`src/rtl/peak_meter.sv`:
```
// peak_meter: absolute peak-level meter with peak hold, stepped decay,
//   8-segment thermometer bar and optional sticky clip indicator.
// Latency: 1 cycle from a sample on meterIn to peak/bar/clip.
// Backpressure: none; one sample is consumed every clk_48 edge, and the
//   meter only observes the audio path.
//
// Ports:
//   clk_48  in   48 kHz sample clock, one sample per rising edge
//   reset   in   asynchronous, active-high
//   clear   in   synchronous clear of peak, state, counters and clip
//   meterIn in   16-bit signed audio sample (mute stage output)
//   peak    out  16-bit held/decaying peak magnitude, 0..32768
//   bar     out  8-bit thermometer display, bar[i] = peak >= 2^(8+i)
//   clip    out  clip indicator
//
// Build option: define PEAK_METER_CLIP_EN to build the clip detector and
// drive bar[7] from clip. Without it, clip is tied low, bar[7] shows
// peak >= 32768 and CLIP_LEVEL/CLIP_HOLD have no effect.

module peak_meter #(
  parameter int unsigned HOLD_SAMPLES = 24000, // 1..65535
  parameter int unsigned DECAY_DIV    = 48,    // 1..65535
  parameter int unsigned DECAY_SHIFT  = 4,     // 1..15
  parameter int unsigned CLIP_LEVEL   = 32767,
  parameter int unsigned CLIP_HOLD    = 48000
) (
  input  logic               clk_48,
  input  logic               reset,
  input  logic               clear,
  input  logic signed [15:0] meterIn,
  output logic        [15:0] peak,
  output logic        [7:0]  bar,
  output logic               clip
);

  typedef enum logic [1:0] {
    ST_IDLE  = 2'd0,
    ST_HOLD  = 2'd1,
    ST_DECAY = 2'd2
  } state_t;

  localparam logic [15:0] HOLD_LD  = 16'(HOLD_SAMPLES);
  localparam logic [15:0] DIV_LAST = 16'(DECAY_DIV - 1);

  state_t      state_q, state_d;
  logic [15:0] peak_q, peak_d;
  logic [15:0] hold_cnt_q, hold_cnt_d;
  logic [15:0] div_cnt_q, div_cnt_d;
  logic [7:0]  bar_q, bar_d;

  logic [16:0] mag;
  logic        capture;
  logic [15:0] step;

  // 17-bit magnitude: sign-extend then negate modulo 2^17, so -32768
  // becomes 32768 instead of wrapping back to a negative value.
  always_comb begin
    if (meterIn[15]) begin
      mag = 17'd0 - {1'b1, meterIn};
    end else begin
      mag = {1'b0, meterIn};
    end
  end

  // A zero sample never captures, so a muted input lets the peak decay.
  assign capture = (mag != 17'd0) && (mag >= {1'b0, peak_q});

  // Always at least 1 so small peaks still reach zero.
  assign step = (peak_q >> DECAY_SHIFT) | 16'd1;

  // ---------------------------------------------------------------------
  // Peak state machine next-state
  // ---------------------------------------------------------------------
  always_comb begin
    state_d    = state_q;
    peak_d     = peak_q;
    hold_cnt_d = hold_cnt_q;
    div_cnt_d  = div_cnt_q;

    if (clear) begin
      state_d    = ST_IDLE;
      peak_d     = 16'd0;
      hold_cnt_d = 16'd0;
      div_cnt_d  = 16'd0;
    end else if (capture) begin
      // Capture wins over both the hold countdown and a decay step.
      state_d    = ST_HOLD;
      peak_d     = mag[15:0];
      hold_cnt_d = HOLD_LD;
      div_cnt_d  = 16'd0;
    end else begin
      case (state_q)
        ST_IDLE: begin
          peak_d = 16'd0;
        end
        ST_HOLD: begin
          hold_cnt_d = hold_cnt_q - 16'd1;
          if (hold_cnt_q == 16'd1) begin
            state_d   = ST_DECAY;
            div_cnt_d = 16'd0;
          end
        end
        ST_DECAY: begin
          if (div_cnt_q == DIV_LAST) begin
            div_cnt_d = 16'd0;
            if (step >= peak_q) begin
              peak_d  = 16'd0;
              state_d = ST_IDLE;
            end else begin
              peak_d = peak_q - step;
            end
          end else begin
            div_cnt_d = div_cnt_q + 16'd1;
          end
        end
        default: begin
          state_d    = ST_IDLE;
          peak_d     = 16'd0;
          hold_cnt_d = 16'd0;
          div_cnt_d  = 16'd0;
        end
      endcase
    end
  end

`ifdef PEAK_METER_CLIP_EN
  // ---------------------------------------------------------------------
  // Clip detector: flag stays up through CLIP_HOLD further non-clip
  // cycles after the counter is reloaded, then drops.
  // ---------------------------------------------------------------------
  localparam int CLIP_CW = (CLIP_HOLD > 1) ? $clog2(CLIP_HOLD + 1) : 1;
  localparam logic [CLIP_CW-1:0] CLIP_LD = CLIP_CW'(CLIP_HOLD);

  logic               clip_q, clip_d;
  logic [CLIP_CW-1:0] clip_cnt_q, clip_cnt_d;
  logic               clip_hit;

  assign clip_hit = (mag >= 17'(CLIP_LEVEL));

  always_comb begin
    clip_d     = clip_q;
    clip_cnt_d = clip_cnt_q;
    if (clear) begin
      clip_d     = 1'b0;
      clip_cnt_d = '0;
    end else if (clip_hit) begin
      clip_d     = 1'b1;
      clip_cnt_d = CLIP_LD;
    end else if (clip_cnt_q != '0) begin
      clip_cnt_d = clip_cnt_q - CLIP_CW'(1);
    end else begin
      clip_d = 1'b0;
    end
  end
`else
  // Clip thresholds have no function in this build; they are folded into
  // a dangling net so they do not read as forgotten parameters.
  logic unused_clip_cfg;
  assign unused_clip_cfg = ^{CLIP_LEVEL, CLIP_HOLD};
`endif

  // ---------------------------------------------------------------------
  // Bar display, computed from next-state peak so it lines up with peak.
  // ---------------------------------------------------------------------
  always_comb begin
    bar_d = 8'h00;
    for (int i = 0; i < 7; i++) begin
      bar_d[i] = (peak_d >= (16'd1 << (8 + i)));
    end
`ifdef PEAK_METER_CLIP_EN
    bar_d[7] = clip_d;
`else
    bar_d[7] = (peak_d >= 16'd32768);
`endif
  end

  // ---------------------------------------------------------------------
  // State registers
  // ---------------------------------------------------------------------
  always_ff @(posedge clk_48 or posedge reset) begin
    if (reset) begin
      state_q    <= ST_IDLE;
      peak_q     <= 16'd0;
      hold_cnt_q <= 16'd0;
      div_cnt_q  <= 16'd0;
      bar_q      <= 8'h00;
`ifdef PEAK_METER_CLIP_EN
      clip_q     <= 1'b0;
      clip_cnt_q <= '0;
`endif
    end else begin
      state_q    <= state_d;
      peak_q     <= peak_d;
      hold_cnt_q <= hold_cnt_d;
      div_cnt_q  <= div_cnt_d;
      bar_q      <= bar_d;
`ifdef PEAK_METER_CLIP_EN
      clip_q     <= clip_d;
      clip_cnt_q <= clip_cnt_d;
`endif
    end
  end

  assign peak = peak_q;
  assign bar  = bar_q;
`ifdef PEAK_METER_CLIP_EN
  assign clip = clip_q;
`else
  assign clip = 1'b0;
`endif

endmodule

```
`config.mk`:
```
export PLATFORM = asap7
export DESIGN_NAME = peak_meter
export DESIGN_NICKNAME = d
export VERILOG_FILES = /design/src/rtl/peak_meter.sv
export SDC_FILE = /design/constraint.sdc
export NUM_CORES = 1
export LEC_CHECK = 0
export ABC_AREA = 0
export BUFFER_PORTS_ARGS = -buffer_cell BUFx2_ASAP7_75t_R
export CAP_MARGIN = 25
export CELL_PAD_IN_SITES_DETAIL_PLACEMENT = 1
export CELL_PAD_IN_SITES_GLOBAL_PLACEMENT = 2
export CORE_ASPECT_RATIO = 2
export CORE_MARGIN = 2
export CORE_UTILIZATION = 41
export CORNER = BC
export CTS_CLUSTER_SIZE = 20
export DETAILED_ROUTE_END_ITERATION = 10
export PLACE_DENSITY_LB_ADDON = 0.15
export SKIP_CTS_REPAIR_TIMING = 1
export SLEW_MARGIN = 20
export SYNTH_ARGS = -nofsm -noshare
export SYNTH_HDL_FRONTEND = slang
export SYNTH_SLANG_ARGS = --single-unit
```
`constraint.sdc`:
```
# times in ps, capacitances in fF
create_clock -name clk_48 -period 570 [get_ports clk_48]
set_input_delay 142.5 -clock clk_48 [delete_from_list [all_inputs] [get_ports clk_48]]
set_output_delay 142.5 -clock clk_48 [all_outputs]
set_load 0.5 [all_outputs]
```
Word level (Yosys, flattened, before mapping)

Index checks and enable logic that the tools add are counted.

Multiplexer cells: 20
Add/sub/neg operators: 4
$lt $le $gt $ge: 10
Reductions and logical operators: 6
Equality and inequality tests: 9

Operators with widths:

| operator                | count |
|---|---|
| $mux W16                | 10 |
| $pmux W16 S2            | 2 |
| $pmux W16 S3            | 1 |
| $ge A17 B16 Y1          | 1 |
| $mux W17                | 1 |
| $reduce_bool A17 Y1     | 1 |
| $sub A1 B17 Y17 const A | 1 |
| $add A16 B1 Y16 const B | 1 |
| $eq A16 B1 Y1 const B   | 1 |
| $eq A16 B6 Y1 const B   | 1 |
| $ge A12 B16 Y1          | 1 |
| $ge A16 B10 Y1 const B  | 1 |
| $ge A16 B11 Y1 const B  | 1 |
| $ge A16 B12 Y1 const B  | 1 |
| $ge A16 B13 Y1 const B  | 1 |
| $ge A16 B14 Y1 const B  | 1 |
| $ge A16 B15 Y1 const B  | 1 |
| $ge A16 B16 Y1 const B  | 1 |
| $ge A16 B9 Y1 const B   | 1 |
| $sub A16 B1 Y16 const B | 1 |
| $sub A16 B12 Y16        | 1 |
| $ne A4 B4 Y1 const B    | 3 |
| $mux W2                 | 5 |
| $pmux W2 S3             | 1 |
| 9 further kinds         | 9 |

Flip-flop bits (word level): 58
Logic and storage cells: 54

Longest topological paths before layout

Gate-level depths: netlist (run 1).

Depth in word-level cells: 7
Depth in mapped cells: 17
Gate-level depth less buffers: 15

Worst setup path before layout (run 1)

Ideal clock, no wire load.

Path type: input to register
Start: in meterIn[6]
End: reg div_cnt_q[3]
Required time: 555.0 ps
Arrival time: 449.0 ps
Setup slack: 106.0 ps
Stages: 15
Cells stage by stage: BUFx3 > OR3x1 > BUFx4f > OR4x1 > AO221x2 > AOI22x1 > AND4x1 > AND4x1 > AO21x1 > BUFx4f > AOI21x1 > AND2x2 > BUFx2 > OA21x2 > NOR2x1

Word-level cells in the longest chain between the ends: 6

Ends and longest elaborated chain:

| item                                                                  | line | source |
|---|---|---|
| start: declaration                                                    | 30   | `input logic signed [15:0] meterIn,` |
| $sub A1 B17 Y17                                                       | 59   | `mag = 17'd0 - {1'b1, meterIn};` |
| $mux W17 (*)                                                          | 58   | `if (meterIn[15]) begin` |
| $ge A17 B16 Y1 / $reduce_bool A17 Y1 (equally long branches)          | 66   | `assign capture = (mag != 17'd0) && (mag >= {1'b0, peak_q});` |
| $logic_and A1 B1 Y1 (*)                                               | 66   |  |
| $ne A4 B4 Y1 (no source line), or another cell as far along           | n/a  |  |
| $reduce_and A2 Y1 (no source line) / $mux W16 (equally long branches) | n/a  |  |
| end signal: assignment                                                | 195  | `div_cnt_q <= div_cnt_d;` |
| end: declaration                                                      | 48   | `logic [15:0] div_cnt_q, div_cnt_d;` |

Mark *: on every way between the ends. The rest lies on a longest branch, timed or not.
A chain may end at the register's enable or synchronous reset.

Worst setup path in the final report (run 1)

Start: in meterIn[0]
End: reg div_cnt_q[3]

Same word-level chain as after synthesis.

==> summary.md, run 1 <==
| Metric | Value |
|---|---|
| Outcome | completed |
| First-pass GRT wire length | 3070 µm |
| Max-cap check violation count | 0 |
| CP Class | input port to flip-flop |
| Tightest Pin Transition | roughly 140 ps |
| Clock sink count | 57 |
| Hold path depth | 1 |
| Worst skew pair latency | between 40 and 50 ps |
| Main synth FF type | DFFASRHQNx1 |
| H-tree levels | 3 |
| Vias in the first global route | 5675 |
| Via Count | around 5900 |
| Synthesized area per cell | 0.130 µm² |
| Vias per cell | 7.26 |
| FF+latch count, synth | 57 |
| CTS clk-pin slew, worst paths | between 10 and 15 ps |
| Iter 0 DRT Violations | 100 |
| Layout fillers | 1247 |
| # DRC | 0 |
| Syn Std Cell Area | 76.1 µm² |
| Critical Path AT | 525 ps |
| Synth unique cells | 51 |
| Rows | 70 |
| Leakage | 46.3 nW |
| Ys async rst share | 100% |
| Rel. slew slack | 55.1% |
| Input/output buffers | 42 |
| Mapped Cells | 584 |
| RSZ-0062 raised after global routing | no |
| Pre-antenna DRT Iters | 3 |
| Wire per inst | 2.47 µm |
| Maximum vdd drop | 0.00193 V |
| Most used cell, CP | AND4x1 |
| Sequential fraction of the synthesis area | 28.4% |
| Crit path max-delay cell type | OR5x2 |
| Nets | 684 |
| Die ar. | 317 µm² |
| Setup violators final | 0 |
| Hold Violations, Final | 0 |
| ANT cells | 0 |
| Fin Setup TNS | 0 ps |
| Final Skew | between 3 and 4 ps |
| Finished Core Util | between 40% and 50% |
| TritonCTS clock tree | done |
| Type of origin of the critical path | input port |
| Fmax | just over 2 GHz |
| CTS buffer count | 9 |
| Largest net degree at the start of global routing | 58 |
| Detail Placement HPWL | 1590 µm |
| Fin. max-slew vios | 0 |
| Routability cong. | between 0.5 and 0.6 |
| Reg2Reg Depth | 15 |
| Worst Setup End Kind | flip-flop |
| Max incr delay on CP | between 50 and 60 ps |
| Hold Crit Class | flip-flop to flip-flop |
| Worst path cell trace | BUFx2 -> OR5x2 -> OR4x1 -> AO221x2 -> AOI22x1 -> AND4x1 -> AND4x1 -> AO21x1 -> AOI21x1 -> AND2x2 -> OA21x2 -> NOR2x1 |
| Grt total ovfl | 0 |
| CP Max Fanout | 17 |
| Period minus WS final | 494 ps |
| Starting Density | 42.1% |
| Synthesis warning total | 1 |
| CTS Buffer Depth | 2 |
| Worst path required time | 601 ps |
| Crit. path cell count | 12 |
| CP Buf/Inv Count | 1 |
| PD cells | 7700 nW/µm² |
| Total global-route track usage | 7.69% |
| Root Driver | BUFx4 |
| Syn-to-layout area delta | 11.9% |
| Most frequent cells in the layout | 57 x DFFASRHQNx1, 57 x TIEHIx1, 53 x INVx1, 46 x AO21x1, 42 x BUFx2 |
| ANT nets after route | 0 |
| Core area | about 180 µm² |
| Delay-heaviest family, CP | simple AND/OR/NAND/NOR gates |
| Drt total wl | 1990 µm |
| Layout cell share with drive strength beyond 1 | about a third |
| Die Y | roughly 23 µm |
| Top Ports | 44 |
| Tcrit/Tclk final | between 80% and 90% |
| Die W | 13.6 µm |
## per-layer routing
layer / routed length [µm] / GRT usage (%) / share of wire, %
M5: 52 / 2.02 / 2.6
M2: 633 / 13.2 / 32
M7: 0 / 0 / 0
M4: 80 / 1.51 / 4.0
M6: 0 / 0 / 0
M3: 1230 / 19.6 / 62
## where the power goes
| part | switching, W | internal [W] |
|---|---|---|
| sequential | 0.0000406 | 0.000136 |
| clock | 0.0000576 | 0.0000814 |
| combinational | 0.000164 | 0.000176 |
| total | 0.000262 | 0.000393 |
## synthesized netlist by cell type, types with 2 or more instances
library cell | count | area, µm²
DFFASRHQNx1 | 57 | 21.6
INVx1 | 53 | 2.32
AO21x1 | 46 | 4.02
NAND2x1 | 35 | 3.06
OR3x1 | 35 | 3.06
OA21x2 | 31 | 3.16
AND2x2 | 30 | 2.62
OAI21x1 | 27 | 3.15
BUFx2 | 25 | 1.82
AND3x1 | 22 | 1.92
OR2x2 | 22 | 1.92
XNOR2x2 | 22 | 3.53
OA211x2 | 20 | 2.33
AND4x1 | 16 | 1.63
NOR2x1 | 15 | 1.31
AOI21x1 | 14 | 1.63
XOR2x2 | 13 | 2.08
AO22x1 | 11 | 1.44
OR4x1 | 11 | 1.12
OA31x2 | 8 | 1.75
AO32x1 | 7 | 0.816
MAJx2 | 7 | 0.919
BUFx4f | 5 | 0.583
AO211x2 | 4 | 0.933
AO221x1 | 4 | 0.583
AOI221x1 | 4 | 0.816
AOI22x1 | 4 | 0.583
AND5x1 | 3 | 0.350
BUFx3 | 3 | 0.262
OAI22x1 | 3 | 0.437
AO31x2 | 2 | 0.467
AOI211x1 | 2 | 0.350
FAx1 | 2 | 0.408
NOR3x1 | 2 | 0.321
OA22x2 | 2 | 0.292
OR5x1 | 2 | 0.233
## per-stage QoR
stage | cells | worst slack (ps) | hold slack, ps | total power, W | area (µm²)
6_report | 807 | 76.0 | 39.6 | 0.000656 | 85.1
3_3_place_gp | 792 | 38.9 | 39.6 | 0.000517 | 83.2
3_5_place_dp | 792 | 32.3 | 39.8 | 0.000520 | 83.2
2_1_floorplan | 640 | 106 | 38.0 | 0.000472 | 78.5
5_1_grt | 807 | 65.3 | 41.0 | 0.000678 | 85.1
4_1_cts | 807 | 80.9 | 40.0 | 0.000658 | 85.1
## registers in the layout, indices dropped and copies added, names as in the netlist
signal / cells
bar: 8
div_cnt_q: 16
hold_cnt_q: 16
peak: 15
state_q: 2
## cells by family after synthesis
group,after synthesis,share of synthesized area [%]
AO/OA/AOI/OAI,194,31.0
adder cells (fa/ha/maj),9,1.74
AND/OR/NAND/NOR,198,24.2
buffers and inverters,88,6.88
flip-flops,57,28.4
XOR/XNOR,36,7.61
other,2,0.115
## worst paths after layout
kind | start | to | slack, ps
min in group asynchronous | reset | div_cnt_q[8] | 135
max reg2reg | peak[5] | bar[0] | 111
max in group asynchronous | reset | bar[0] | 399
min reg2reg | div_cnt_q[2] | div_cnt_q[2] | 40
min | div_cnt_q[2] | div_cnt_q[2] | 40
max | meterIn[0] | div_cnt_q[3] | 76
## final cells by class
type | count | area [µm²] | area share (%)
inverter | 53 | 2.32 | 2.72
multi-input combinational | 437 | 49.1 | 57.7
tie | 58 | 2.54 | 2.98
clock buffer | 14 | 1.85 | 2.18
clock inverter | 1 | 0.0729 | 0.0857
sequential | 57 | 21.6 | 25.4
timing repair buffer | 47 | 3.50 | 4.11
tap | 140 | 4.08 | 4.80
(Power assumes the default switching activity.)
==> inputs of run 2 (changes only) <==
--- a/config.mk
+++ b/config.mk
@@ -11,7 +11,6 @@
 export CELL_PAD_IN_SITES_DETAIL_PLACEMENT = 1
 export CELL_PAD_IN_SITES_GLOBAL_PLACEMENT = 2
 export CORE_ASPECT_RATIO = 2
-export CORE_MARGIN = 2
 export CORE_UTILIZATION = 41
 export CORNER = BC
 export CTS_CLUSTER_SIZE = 20
==> summary.md, run 2 (same netlist as run 1, synthesis figures left out) <==
| Metric | Value |
|---|---|
| CP Buf/Inv Count | 1 (unchanged) |
| Final Instance Count excl. Fillers | 809 (+0.25%) |
| RSZ-0062 raised after global routing | no |
| Syn-to-layout area delta | 11.7% |
| R2r setup slk | 106 ps (-5 ps) |
| Drt total wl | 1910 µm (-4.2%) |
| # DRC | 0 (unchanged) |
| Total global-route track usage | 9.43% (+1.7 points) |
| Worst path required time | 603 ps (about the same) |
| Final worst slack | 86.5 ps (+10.4 ps) |
| Delay-heaviest family, CP | simple AND/OR/NAND/NOR gates |
| Fin Setup TNS | 0 ps (unchanged) |
| Detail Placement HPWL | 1460 µm (-8.0%) |
| PD cells | 7620 nW/µm² (-1.1%) |
| First-pass GRT wire length | 2960 µm (-3.5%) |
| Die W | 11.6 µm (-15%) |
| Tcrit/Tclk final | 84.8% (-1.8 points) |
| Rows | 71 (+1.4%) |
| Outcome | completed |
| Pre-CTS WS | 43.0 ps (+10.7 ps) |
| Layout cell share with drive strength beyond 1 | 34.8% (unchanged) |
| Hold Violations, Final | 0 (unchanged) |
| Worst skew pair latency | 48 ps (about the same) |
| Finished Core Util | 46.4% (-0.76 points) |
| Fin. max-slew vios | 0 (unchanged) |
| Die Y | 21.3 µm (-8.6%) |
| CTS buffer count | 9 (unchanged) |
| CTS Buffer Depth | 2 (unchanged) |
| Post-Place Cells | 793 (+0.13%) |
| CP Class | input port to flip-flop |
| Iter 0 DRT Violations | 105 (+5.0%) |
| CTS clk-pin slew, worst paths | 17 ps (+2 ps) |
| Die ar. | 247 µm² (-22%) |
| Design Power | 0.000647 W (-1.3%) |
| Vias per cell | 7.17 (-1.3%) |
| Tightest Pin Transition | 194 ps (+50.3 ps) |
| Worst path cell trace | BUFx2 -> OR5x2 -> OR4x1 -> AO221x2 -> AOI22x1 -> AND4x1 -> AND4x1 -> AO21x1 -> AOI21x1 -> AND2x2 -> OR3x1 -> AOI21x1 |
| Max-cap check violation count | 0 (unchanged) |
| Wire per inst | 2.36 µm (-4.4%) |
| Setup violators final | 0 (unchanged) |
| Critical Path AT | 516 ps (-9 ps) |
| Crit path max-delay cell type | OR5x2 |
| Rel. slew slack | 39.4% (-16 points) |
| Most frequent cells in the layout | 57 x DFFASRHQNx1, 57 x TIEHIx1, 53 x INVx1, 46 x AO21x1, 42 x BUFx2 |
| Nets | 683 (-0.15%) |
| Root Driver | BUFx4 |
| Maximum vdd drop | 0.00161 V (-16%) |
| Hold Crit Class | flip-flop to flip-flop |
| Max incr delay on CP | 59 ps (about the same) |
| CP Max Fanout | 17 (unchanged) |
| Input/output buffers | 42 (unchanged) |
| Top Ports | 44 (unchanged) |
| Final Skew | 3.48 ps (+0.266 ps) |
| Grt total ovfl | 0 (unchanged) |
| Clock sink count | 57 (unchanged) |
| Pre-antenna DRT Iters | 4 (+1) |
| ANT nets after route | 0 (unchanged) |
| TritonCTS clock tree | done |
| Worst Setup End Kind | flip-flop |
| Core area | 183 µm² (+1.4%) |
| Leakage | 46.1 nW (-0.62%) |
| Via Count | 5798 (-1.1%) |
| Type of origin of the critical path | input port |
| Starting Density | 41.5% (-0.59 points) |
| Largest net degree at the start of global routing | 30 (-48%) |
| ANT cells | 0 (unchanged) |
| H-tree levels | 3 (unchanged) |
| Routability cong. | 0.541 (-4.4%) |
| Period minus WS final | 484 ps (-10.4 ps) |
| Vias in the first global route | 5561 (-2.0%) |
| Fmax | 2.07 GHz (+2.2%) |
==> run 2: cell count changes in the layout (fill, tap and decap cells not counted), sizes merged <==
cell | previous run | this run
INV | 54 | 58
BUF | 61 | 57
==> run 2: area by class of cell <==
type                            count  area, µm²
Timing Repair Buffer               46       3.41
Clock buffer                       11       1.33
Sequential cell                    57       21.6
Inverter                           53       2.32
Multi-Input combinational cell    437       49.1
Tap cell                          142       4.14
Tie cell                           58       2.54
Fill cell                        1263       98.3
Clock inverter                      5      0.452
==> run 2: metrics by stage <==
stage	hold WS (ps)	cell area [µm²]
final	41.0	84.9
after global routing	42.5	84.9
after CTS	41.1	84.9
after detailed placement	40.9	83.1
after global placement	39.6	83.1
after floorplan	38.0	78.5
==> run 2: routing by layer <==
metal | wire, µm | up-vias | track usage, %
M7 | 0 | - | 0
M6 | 0 | 0 | 0
M5 | 24 | 0 | 1.82
M4 | 125 | 22 | 1.96
M3 | 1020 | 238 | 20.7
M2 | 736 | 3346 | 20.9
M1 | - | 2192 | -
==> run 2: path summary, 6_finish.rpt <==
check,start,end,depth (start not counted)
max reg2reg,peak[5],bar[0],15
min in group asynchronous,reset,bar[6],2
min reg2reg,hold_cnt_q[4],hold_cnt_q[4],1
max,meterIn[0],div_cnt_q[2],12
max in group asynchronous,reset,hold_cnt_q[8],3
min,hold_cnt_q[4],hold_cnt_q[4],1
==> run 2: where the power goes <==
group	internal, W	total [W]	switching, W
clock network	0.0000630	0.000131	0.0000681
logic	0.000176	0.000341	0.000165
registers	0.000135	0.000176	0.0000401
